## config.mk

```make
export PLATFORM = asap7
export DESIGN_NAME = updown_counter_display_flat
export DESIGN_NICKNAME = d
export VERILOG_FILES = /design/src/rtl/updown_counter_display_if.sv /design/src/rtl/updown_counter_display.sv /design/src/flat_wrapper.sv
export SDC_FILE = /design/constraint.sdc
export NUM_CORES = 1
export LEC_CHECK = 0
export ABC_AREA = 1
export BUFFER_PORTS_ARGS = -buffer_cell BUFx3_ASAP7_75t_R
export CELL_PAD_IN_SITES_DETAIL_PLACEMENT = 1
export CELL_PAD_IN_SITES_GLOBAL_PLACEMENT = 1
export CORE_ASPECT_RATIO = 1.1
export CORE_MARGIN = 2
export CORE_UTILIZATION = 39
export CORNER = BC
export CTS_BUF_LIST = BUFx16f_ASAP7_75t_R
export CTS_CLUSTER_SIZE = 8
export DETAILED_ROUTE_END_ITERATION = 6
export PLACE_DENSITY = 0.72
export SLEW_MARGIN = 40
export SYNTH_ARGS = -nofsm -noshare
export SYNTH_HDL_FRONTEND = slang
export SYNTH_SLANG_ARGS = --single-unit
```

## constraint.sdc

```tcl
# times in ps, capacitances in fF
create_clock -name clk -period 350 [get_ports clk]
set_clock_uncertainty 15 [all_clocks]
set_input_delay 0 -clock clk [delete_from_list [all_inputs] [get_ports clk]]
set_output_delay 0 -clock clk [all_outputs]
set_load 0.5 [all_outputs]
```

## src/rtl/updown_counter_display_if.sv

```systemverilog
// Switch/button inputs and counter/display outputs of the up/down counter.
interface updown_counter_display_if #(
    parameter int unsigned DIGITS = 8
);
    localparam int unsigned CW = 4 * DIGITS;

    logic          enable;
    logic          upDown;
    logic          BCDHex;
    logic [4:0]    speed;
    logic          load;
    logic [CW-1:0] load_val;
    logic [CW-1:0] count;
    logic          wrap;
    logic [6:0]    cc;
    logic [7:0]    an;
    logic          odp;

    modport master (
        output enable, upDown, BCDHex, speed, load, load_val,
        input  count, wrap, cc, an, odp
    );

    modport slave (
        input  enable, upDown, BCDHex, speed, load, load_val,
        output count, wrap, cc, an, odp
    );
endinterface

```

## src/rtl/updown_counter_display.sv

```systemverilog
// Multi-digit BCD/hex up/down counter with rate divider, parallel load and
// a multiplexed active-low seven-segment display driver.
module updown_counter_display #(
    parameter int unsigned DIGITS     = 8,
    parameter int unsigned PRESCALE_W = 27,
    parameter int unsigned SCAN_BIT   = 17
) (
    input  logic                     clk,
    input  logic                     rst,
    updown_counter_display_if.slave  bus
);
    localparam int unsigned CW   = 4 * DIGITS;
    localparam int unsigned IDXW = 3;

    logic [PRESCALE_W-1:0] div;
    logic                  prev_tap;
    logic                  tap_bit_c;
    logic                  tick_c;
    logic                  mode_q;
    logic [CW-1:0]         count_q;
    logic [CW-1:0]         step_c;
    logic [CW-1:0]         load_sat_c;
    logic                  wrap_q;
    logic                  wrap_c;
    logic [SCAN_BIT-1:0]   scan_div;
    logic [IDXW-1:0]       idx;
    logic [3:0]            digit_c;
    logic [7:0]            an_c;
    logic [7:0]            an_q;
    logic [6:0]            cc_q;
    logic                  odp_q;

    function automatic logic [6:0] seg_font(input logic [3:0] d);
        case (d)
            4'h0: seg_font = 7'b1000000;
            4'h1: seg_font = 7'b1111001;
            4'h2: seg_font = 7'b0100100;
            4'h3: seg_font = 7'b0110000;
            4'h4: seg_font = 7'b0011001;
            4'h5: seg_font = 7'b0010010;
            4'h6: seg_font = 7'b0000010;
            4'h7: seg_font = 7'b1111000;
            4'h8: seg_font = 7'b0000000;
            4'h9: seg_font = 7'b0010000;
            4'hA: seg_font = 7'b0001000;
            4'hB: seg_font = 7'b0000011;
            4'hC: seg_font = 7'b1000110;
            4'hD: seg_font = 7'b0100001;
            4'hE: seg_font = 7'b0000110;
            default: seg_font = 7'b0001110;
        endcase
    endfunction

    // Out-of-range speed falls through to the top divider bit.
    always_comb begin
        tap_bit_c = div[PRESCALE_W-1];
        for (int unsigned i = 0; i < PRESCALE_W; i++) begin
            if (32'(bus.speed) == i) tap_bit_c = div[i];
        end
        tick_c = tap_bit_c & ~prev_tap;
    end

    // Ripple carry/borrow across digits; a carry out of the last digit is a wrap.
    always_comb begin
        logic       carry;
        logic [3:0] d;
        logic [3:0] top;
        step_c = count_q;
        carry  = 1'b1;
        d      = 4'h0;
        top    = bus.BCDHex ? 4'hF : 4'h9;
        for (int i = 0; i < int'(DIGITS); i++) begin
            d = count_q[4*i +: 4];
            if (carry) begin
                if (bus.upDown) begin
                    if (d == top) begin
                        step_c[4*i +: 4] = 4'h0;
                    end else begin
                        step_c[4*i +: 4] = d + 4'h1;
                        carry            = 1'b0;
                    end
                end else begin
                    if (d == 4'h0) begin
                        step_c[4*i +: 4] = top;
                    end else begin
                        step_c[4*i +: 4] = d - 4'h1;
                        carry            = 1'b0;
                    end
                end
            end
        end
        wrap_c = carry;
    end

    always_comb begin
        logic [3:0] d;
        load_sat_c = '0;
        d          = 4'h0;
        for (int i = 0; i < int'(DIGITS); i++) begin
            d = bus.load_val[4*i +: 4];
            load_sat_c[4*i +: 4] = (!bus.BCDHex && (d > 4'h9)) ? 4'h9 : d;
        end
    end

    always_comb begin
        digit_c = count_q[3:0];
        for (int i = 0; i < int'(DIGITS); i++) begin
            if (idx == IDXW'(i)) digit_c = count_q[4*i +: 4];
        end
        an_c      = 8'hFF;
        an_c[idx] = 1'b0;
    end

    always_ff @(posedge clk) begin
        if (rst) begin
            div      <= '0;
            prev_tap <= 1'b0;
            mode_q   <= bus.BCDHex;
            count_q  <= '0;
            wrap_q   <= 1'b0;
            scan_div <= '0;
            idx      <= '0;
            an_q     <= 8'hFE;
            cc_q     <= 7'b1000000;
            odp_q    <= 1'b1;
        end else begin
            div      <= div + PRESCALE_W'(1);
            prev_tap <= tap_bit_c;
            mode_q   <= bus.BCDHex;
            wrap_q   <= 1'b0;
            if (bus.load) begin
                count_q <= load_sat_c;
            end else if (bus.BCDHex != mode_q) begin
                count_q <= '0;
            end else if (tick_c && bus.enable) begin
                count_q <= step_c;
                wrap_q  <= wrap_c;
            end

            scan_div <= scan_div + SCAN_BIT'(1);
            if (&scan_div) begin
                idx <= (idx == IDXW'(DIGITS - 1)) ? '0 : idx + IDXW'(1);
            end
            an_q  <= an_c;
            cc_q  <= seg_font(digit_c);
            odp_q <= ~((idx == '0) && !bus.upDown);
        end
    end

    assign bus.count = count_q;
    assign bus.wrap  = wrap_q;
    assign bus.an    = an_q;
    assign bus.cc    = cc_q;
    assign bus.odp   = odp_q;
endmodule
```

## src/flat_wrapper.sv

```systemverilog
// flat-port wrapper written by rule: the top's interface ports become plain ports
module updown_counter_display_flat 
#(
    parameter int unsigned DIGITS     = 8,
    parameter int unsigned PRESCALE_W = 27,
    parameter int unsigned SCAN_BIT   = 17
)
  (clk, rst, bus_enable, bus_upDown, bus_BCDHex, bus_speed, bus_load, bus_load_val, bus_count, bus_wrap, bus_cc, bus_an, bus_odp);
  updown_counter_display_if #(.DIGITS(DIGITS)) bus_i ();
  input  logic clk;
  input  logic rst;
  input wire logic [$bits(bus_i.enable)-1:0] bus_enable;
  input wire logic [$bits(bus_i.upDown)-1:0] bus_upDown;
  input wire logic [$bits(bus_i.BCDHex)-1:0] bus_BCDHex;
  input wire logic [$bits(bus_i.speed)-1:0] bus_speed;
  input wire logic [$bits(bus_i.load)-1:0] bus_load;
  input wire logic [$bits(bus_i.load_val)-1:0] bus_load_val;
  output wire logic [$bits(bus_i.count)-1:0] bus_count;
  output wire logic [$bits(bus_i.wrap)-1:0] bus_wrap;
  output wire logic [$bits(bus_i.cc)-1:0] bus_cc;
  output wire logic [$bits(bus_i.an)-1:0] bus_an;
  output wire logic [$bits(bus_i.odp)-1:0] bus_odp;
  assign bus_i.enable = bus_enable;
  assign bus_i.upDown = bus_upDown;
  assign bus_i.BCDHex = bus_BCDHex;
  assign bus_i.speed = bus_speed;
  assign bus_i.load = bus_load;
  assign bus_i.load_val = bus_load_val;
  assign bus_count = bus_i.count;
  assign bus_wrap = bus_i.wrap;
  assign bus_cc = bus_i.cc;
  assign bus_an = bus_i.an;
  assign bus_odp = bus_i.odp;
  updown_counter_display #(.DIGITS(DIGITS), .PRESCALE_W(PRESCALE_W), .SCAN_BIT(SCAN_BIT)) u_core (.clk(clk), .rst(rst), .bus(bus_i));
endmodule
```

**Word level (Yosys, flattened, before mapping)**

Memories as Yosys holds them, arrays and structs flattened. A register that Yosys moved wholly into a read port is not among the register bits.
Cells that the tools add are included.

- Flip-flop bits (word level): 91
- Latch bits: 0
- Memory bits (writable): 0
- ROM bits: 112
- Input bits: 43
- Output and inout bits: 49
- Word-level logic and storage cells: 244
- Memories kept: 1

- $add $sub $neg: 19
- Multipliers: 0
- Div/mod/pow operators: 0
- $lt $le $gt $ge: 10
- Equality and inequality tests: 42
- Shift-type cells: 0
- Mux-type cells: 110
- Bitwise logic cells: 6
- Reduce and logical (&&, ||, !) cells: 40

Memory list:

| name | words | width | read ports | clocked after memory_dff | write ports | line | RTL |
|---|---|---|---|---|---|---|---|
| (no name shown) | 16 | 7 | 1 | 1 | 0 | updown_counter_display.sv:34 | `case (d)` |

Operators by type and width:

| cell | number |
|---|---|
| $mux W4 | 46 |
| $mux W32 | 3 |
| $mux W1 | 58 |
| $eq A5 B5 Y1 const B | 11 |
| $eq A5 B4 Y1 const B | 8 |
| $add A4 B1 Y4 const B | 8 |
| $eq A4 B4 Y1 | 8 |
| $gt A4 B4 Y1 const B | 8 |
| $logic_not A4 Y1 | 8 |
| $sub A4 B1 Y4 const B | 8 |
| $add A27 B1 Y27 const B | 1 |
| $reduce_bool A3 Y1 | 8 |
| $eq A5 B3 Y1 const B | 4 |
| $add A17 B1 Y17 const B | 1 |
| $reduce_and A17 Y1 | 1 |
| $reduce_and A2 Y1 | 7 |
| $eq A3 B3 Y1 const B | 4 |
| $logic_and A1 B1 Y1 | 11 |
| $eq A5 B2 Y1 const B | 2 |
| $not A8 Y8 | 1 |
| $eq A3 B2 Y1 const B | 2 |
| $mux W3 | 2 |
| $eq A5 B1 Y1 const B | 1 |
| $logic_not A5 Y1 | 1 |
| 11 further kinds | 15 |

**Depth between registers and ports, before layout**

Gate-level depths: netlist (run 1).

- Depth in word-level cells: 33
- Gate-level depth with buffers: 27
- Depth with buffers taken out: 25

**Least setup slack after synthesis (run 1)**

OpenSTA, ideal clock, no wires.

- Path type: register to register
- From: register u_core.div[1]
- To: register u_core.div[26]
- Library setup time: 15.1 ps
- Data arrival time: 353.3 ps
- Data required time: 319.9 ps
- Path slack: -33.4 ps
- Cell stages (with the launch flop): 17
- Buffers on the path: 0
- Period minus slack after synthesis: 383.4 ps
- Cells stage by stage: DFFHQNx1 NOR2x2 AND3x2 AND3x2 AND3x2 AND3x2 AND3x2 AND3x2 INVx3 NOR2x2 AND3x4 AND3x4 AND3x4 AND2x4 AND3x4 AND3x4 OA21x2

- Cells in the longest elaborated chain, start to end: 1

Ends and longest elaborated chain:

| item | line | RTL |
|---|---|---|
| from (decl) | updown_counter_display.sv:15 | `logic [PRESCALE_W-1:0] div;` |
| from (signal assigned) | updown_counter_display.sv:127 | `div <= div + PRESCALE_W'(1);` |
| $add A27 B1 Y27 | updown_counter_display.sv:127 |  |

Every way passes these cells.
A chain may end at the register's enable or synchronous reset.

**Worst setup path after layout (run 1)**

Ends and elaborated chain as after synthesis.

==> out/metrics.yaml, run 1 <==
synth:
  async_flop_share_pct: 0
  netlist_top_cells_area: "DFFHQNx1, NOR2x1, INVx1"
  synth.distinct_cells: 38
  synth_seq_area_share_pct: 26.0
  synth_cells: 1010
  yosysTopAreaCell: "DFFHQNx1"
  yosysTopAreaCellShare_pct: 26.0
  syn-cell-area_um2: 110
  ys_ff_latch: 98
  syn_nets: 1053
  postSynthAreaPerCell_um2: 0.109
  yosysWarnings: 1
  ys.flop_type: "DFFHQNx1"
critical_path:
  critical_path.max_stage_delay_ps: 41
  critPathSlowestCell: "DFFHQNx1"
  cp_common_cell: "AND3x4"
  crit_chain: "BUFx3, NOR2x2, AND3x4, AND3x4, AND3x4, AND3x4, AND3x4, AND3x4, INVx4, NOR2x2, AND3x4, AND3x4, AND3x4, AND2x4, AND3x4, AND3x4, AOI21x1, OA21x2"
  reg2reg_slack_ps: -6
  r2r_cells: 18
  r2r_start: "u_core.div[1]"
  crit_type: "flop to flop"
  crit_fanout: 4
  cp.arrival_ps: 378
  end_kind: "flop"
  worstPathRequired_ps: 372
  start_kind: "flop"
  reg2reg_to: "u_core.div[26]"
detailed_routing:
  ant_nets: 0
  drt_pre_antenna_iters: 4
  drt-initial-drc-count: 132
  post_drt_wl_per_cell_um: 2.02
  drt-vias-per-instance: 6.59
  dr_total_vias: 9299
  drt_wl_total_mm: 2.84
  route.detailed.drc: 0
min_path:
  hold_depth: 6
  min_from: "bus_load_val[19]"
  min_to: "u_core.bus.count[17]"
  hold_path.class: "input port to flop"
layout:
  finalCoreUtilization_pct: 51.2
  n_antenna_cell: 0
  layout-drive-gt1-share_pct: 42.0
  final_cell_mix: "BUFx3, INVx1, BUFx2"
  n_fill_cell: 2085
  final_common_cell: "BUFx3"
  fin_nets: 1321
  fin_area_um2: 141
  syn_to_final_growth_pct: 28.5
floorplanning:
  die-area_um2: 432
  ios: 92
  die_y_um: 21.6
  rows: 64
  core_um2: 275
  dieWidth_um: 20.0
  start_util_pct: 39.9
status:
  status: "finished, violations left"
  violations: "negative setup slack"
clocking:
  cts.sinks: 98
  cts_buffer_depth: 2
  htreeDepth: 3
  clk_pin_slew_worst_paths_ps: 12
  cts_inserted_buffers: 9
  cts_root_buf: "BUFx16f"
  clock_latency_ps: 42
  cts_tree: "done"
timing:
  setup_viol: 3
  drv_slew: 0
  timing.fmax_mhz: 2810
  max-slew-margin-rel_pct: 65.2
  rsz0062_at_grt: "yes"
  period_minus_slack_ps: 356
  holdWs_ps: 2.97
  setup_ws_ps: -6.09
  finalCritPeriodShare_pct: 102
  worst_pin_slew_ps: 111
  hold_violations: 0
global_route:
  busiest_layer: "M3"
  use_m3_pct: 18.0
  grt_pass1_vias: 9163
  grt_max_degree: 52
  grt.overflow.total: 0
  use_m2_pct: 16.0
  grt.total_usage_pct: 7.96
  grt_pass1_wl_mm: 4.52
  use_m4_pct: 2.37
pwr:
  p_sw_share_pct: 32.8
  power_density_nw_per_um2: 9950
  power_leakage_nw: 96.8
  seq_power_share_pct: 33.8
  pwr-share-clk_pct: 33.8
  cellInternalPower_uw: 942
  p_switching_uw: 460
  combPwrFrac_pct: 32.4
  ir_worst_vdd_v: 0.00435
place:
  place_area_um2: 127
  place_ws_ps: -15.4
  gp_congestion: 0.556
  portBuffers: 91
  dp_hpwl_mm: 2.13
flow_run:
  maxCapViolations: 0
==> synthesized netlist by cell type, types with 7 or more instances <==
library cell	instances
XOR2x2	18
BUFx2	32
OAI21x1	62
NOR2x2	15
AND3x1	69
AOI22x1	11
NAND2x1	49
NOR2x1	98
OA21x2	62
AND3x2	7
AO21x1	93
INVx1	191
OR4x1	8
OA211x2	12
AO32x1	12
DFFHQNx1	98
AND2x2	72
OR2x2	9
AOI21x1	46
==> cell type report <==
type	count	area (um^2)	area share, %
clock buffer	9	2.89	2.05
clock inverter	7	1.68	1.19
inverter	195	8.84	6.27
multi-input combinational	678	70.3	49.9
sequential	98	28.6	20.3
tap	128	3.73	2.65
timing repair buffer	296	24.9	17.6
==> sequential cells by signal (all words and copies together), names as in the netlist, 3 cells and up <==
name              flops
u_core.bus.an         8
u_core.scan_div      17
u_core.idx            3
u_core.bus.cc         7
u_core.div           27
u_core.bus.count     32
==> cells by family after synthesis <==
kind of cell / Yosys count / share of synthesized area (%)
AOI/OAI and AO/OA: 314 / 30.8
xor gates and xnor gates: 18 / 2.63
buffers and inverters: 234 / 10.8
DFF: 98 / 26.0
and+or+nand+nor: 346 / 29.8
==> critical path: cells and delay by family (launching register included) <==
family                 cells  cell delay (ps)
buffers and inverters      2               24
and+or+nand+nor           14              247
DFF                        1               41
AOI/OAI and AO/OA          2               22
==> metal layers <==
metal	up-vias	routed length [um]
M1	3837	-
M2	5055	1060
M3	335	1490
M4	72	207
M5	0	83
M6	0	0
M7	-	0
==> timing repair <==
action,4_1_cts,5_1_grt
setup buffers,9,10
pin swaps,7,30
endpoints found under the hold margin,53,0
endpoints found under the setup margin,31,39
gates resized for setup,4,8
hold buffers,99,0
==> stage by stage <==
| stage | setup TNS [ps] | power, mW | std cells |
|---|---|---|---|
| final | -11.8 | 1.40 | 1411 |
| after global routing | -400 | 1.44 | 1411 |
| after CTS | -7.01 | 1.40 | 1401 |
| after detailed placement | -243 | 0.901 | 1277 |
| after global placement | -168 | 0.898 | 1277 |
| after floorplan | -55.9 | 0.801 | 1010 |
==> power groups by stage <==
stage               Clock, mW  Sequential (mW)  Combinational (mW)
floorplan                   0            0.482               0.319
global placement            0            0.487               0.411
detailed placement          0            0.487               0.413
CTS                     0.477            0.475               0.449
global route            0.489            0.476               0.474
finish                  0.473            0.474               0.454
==> worst max-delay path by stage <==
stage,from,to,slack [ps]
6_report,u_core.div[1],u_core.div[26],-6
3_3_place_gp,u_core.div[0],u_core.div[26],-12
2_1_floorplan,u_core.div[1],u_core.div[26],-12
5_1_grt,u_core.div[0],u_core.bus.count[11],-15
4_1_cts,u_core.div[0],u_core.div[26],-2
3_5_place_dp,u_core.div[0],u_core.div[26],-15
(Power assumes the default switching activity.)
==> inputs of run 2 (changes only) <==
--- a/config.mk
+++ b/config.mk
@@ -16,7 +16,7 @@
 export CTS_BUF_LIST = BUFx16f_ASAP7_75t_R
 export CTS_CLUSTER_SIZE = 8
 export DETAILED_ROUTE_END_ITERATION = 6
-export PLACE_DENSITY = 0.72
+export PLACE_DENSITY = 0.78
 export SLEW_MARGIN = 40
 export SYNTH_ARGS = -nofsm -noshare
 export SYNTH_HDL_FRONTEND = slang
==> run 2 against run 1 <==
Effect of this change:
- the flow still finishes with violations (negative setup slack)
- cell count is 0.35% higher
- global-route usage is 0.25 points higher
- die area stayed put
- combinational power is 1% higher
- via count is 2.4% higher
- count of clock-buffer cells in the layout is 1 higher
- sequential share of layout area stayed put
- cell area stayed put
- critical path depth stayed put
- highest routed layer unchanged
==> out/metrics.yaml, run 2 (synthesized netlist as in run 1, its figures left out) <==
min_path:
  hold_path.class: "input port to flop"
  hold_depth: 6
detailed_routing:
  drt_pre_antenna_iters: 4
  drt-initial-drc-count: 96
  post_drt_wl_per_cell_um: 2.09
  m3_length_mm: 1.58
  drt_wl_total_mm: 2.95
  wl_m2_mm: 1.05
  ant_nets: 0
  drt-vias-per-instance: 6.72
  route.detailed.drc: 0
  m4_length_um: 258
  dr_total_vias: 9521
  routed.top_layer: "M5"
critical_path:
  start_kind: "flop"
  crit_fanout: 3
  crit_chain: "BUFx3, NOR2x2, AND3x4, AND3x4, AND3x4, AND3x4, AND3x4, AND3x4, INVx4, NOR2x2, AND3x4, AND3x4, AND3x4, AND2x4, AND3x4, AND3x4, NOR2x1, OA21x2"
  end_kind: "flop"
  crit_buf_inv: 2
  cp_common_cell: "AND3x4"
  cp.arrival_ps: 375
  worstPathRequired_ps: 370
  crit_type: "flop to flop"
  critPathSlowestCell: "DFFHQNx1"
  critical_path.max_stage_delay_ps: 42
  r2r_cells: 18
  path_delay_family: "simple AND/OR/NAND/NOR gates"
  cp.depth: 18
place:
  place_area_um2: 128
  dp_hpwl_mm: 2.16
  place_inst: 1283
  place_ws_ps: -8.63
  portBuffers: 91
  gp_congestion: 0.560
layout:
  syn_to_final_growth_pct: 28.5
  layout-drive-gt1-share_pct: 42.0
  n_antenna_cell: 0
  fin_nets: 1326
  multiInputGateArea_um2: 70.4
  final_cell_mix: "BUFx3, INVx1, BUFx2"
  largest_reg_flops: 32
  fin_area_um2: 141
  regArea_um2: 28.6
  n_fill_cell: 2050
  final_common_cell: "BUFx3"
  fin_cells: 1416
floorplanning:
  dieWidth_um: 20.0
  rows: 64
  start_util_pct: 39.9
  die_y_um: 21.6
  ios: 92
  die-area_um2: 432
  core_um2: 275
global_route:
  grt_pass1_vias: 9369
  grt.overflow.total: 0
  grt_max_degree: 37
  grt_pass1_wl_mm: 4.65
  grt.total_usage_pct: 8.21
timing:
  worst_pin_slew_ps: 87.4
  setup_viol: 2
  max-slew-margin-rel_pct: 72.7
  hold_violations: 0
  rsz0062_at_grt: "yes"
  finalCritPeriodShare_pct: 101
  setup_ws_ps: -4.92
  timing.fmax_mhz: 2820
  drv_slew: 0
  period_minus_slack_ps: 355
clocking:
  cts_buffer_depth: 2
  cts_tree: "done"
  clk_pin_slew_worst_paths_ps: 11
  cts_inserted_buffers: 9
  cts.sinks: 98
  htreeDepth: 3
  cts_root_buf: "BUFx16f"
  clock_latency_ps: 42
status:
  violations: "negative setup slack"
  status: "finished, violations left"
pwr:
  ir_worst_vdd_v: 0.00496
  power_density_nw_per_um2: 9930
  p_total_mw: 1.40
  power_leakage_nw: 97.2
flow_run:
  maxCapViolations: 0
[run 2: per-layer routing]
| metal | global-route usage (%) | vias up |
|---|---|---|
| M7 | 0 | - |
| M2 | 16.0 | 5199 |
| M3 | 18.8 | 411 |
| M1 | - | 3847 |
| M4 | 2.86 | 64 |
| M5 | 1.67 | 0 |
| M6 | 0 | 0 |
[run 2: area by class of cell]
type / instances / share of cell area (%)
clock buffers: 10 / 2.28
clock inverters: 6 / 0.683
inverters: 195 / 6.24
multi-input cells: 678 / 50.0
flip-flops and latches: 98 / 20.3
well taps: 128 / 2.65
repair buffers: 301 / 17.9
[run 2: path summary, 6_finish.rpt]
check,end,slack (ps),startpoint
max,u_core.div[25],-5,u_core.div[1]
min,u_core.bus.count[18],4,bus_load_val[19]
max reg2reg,u_core.div[25],-5,u_core.div[1]
min reg2reg,u_core.div[12],27,u_core.div[12]
[run 2: tightest hold or removal path: cells and delay by family]
family	cells	cell delay, ps
AND/OR/NAND/NOR	2	21
AO/OA/AOI/OAI	2	27
buffers and inverters	2	22
[run 2: where the power goes]
part	switching, mW	total [mW]	internal [mW]
registers	0.0250	0.475	0.450
clock network	0.195	0.465	0.270
logic	0.222	0.459	0.237
total	0.442	1.40	0.958
[run 2: metrics by stage]
step | TNS [ps] | util, % | hold slack (ps)
floorplan | -55.9 | - | -24.2
global placement | -67.2 | 46.4 | 14.6
detailed placement | -122 | 46.4 | 15.1
CTS | -12.9 | 50.6 | 0.620
global route | -274 | 51.2 | 3.87
finish | -9.15 | 51.2 | 3.92
[run 2: what timing repair did]
item                                   in CTS  in global routing
pin swaps                                   7                 14
resized for setup                           0                  8
setup endpoints to repair                  12                 38
hold buffers                               99                  0
endpoints found under the hold margin      54                  0
setup buffers                               4                 14
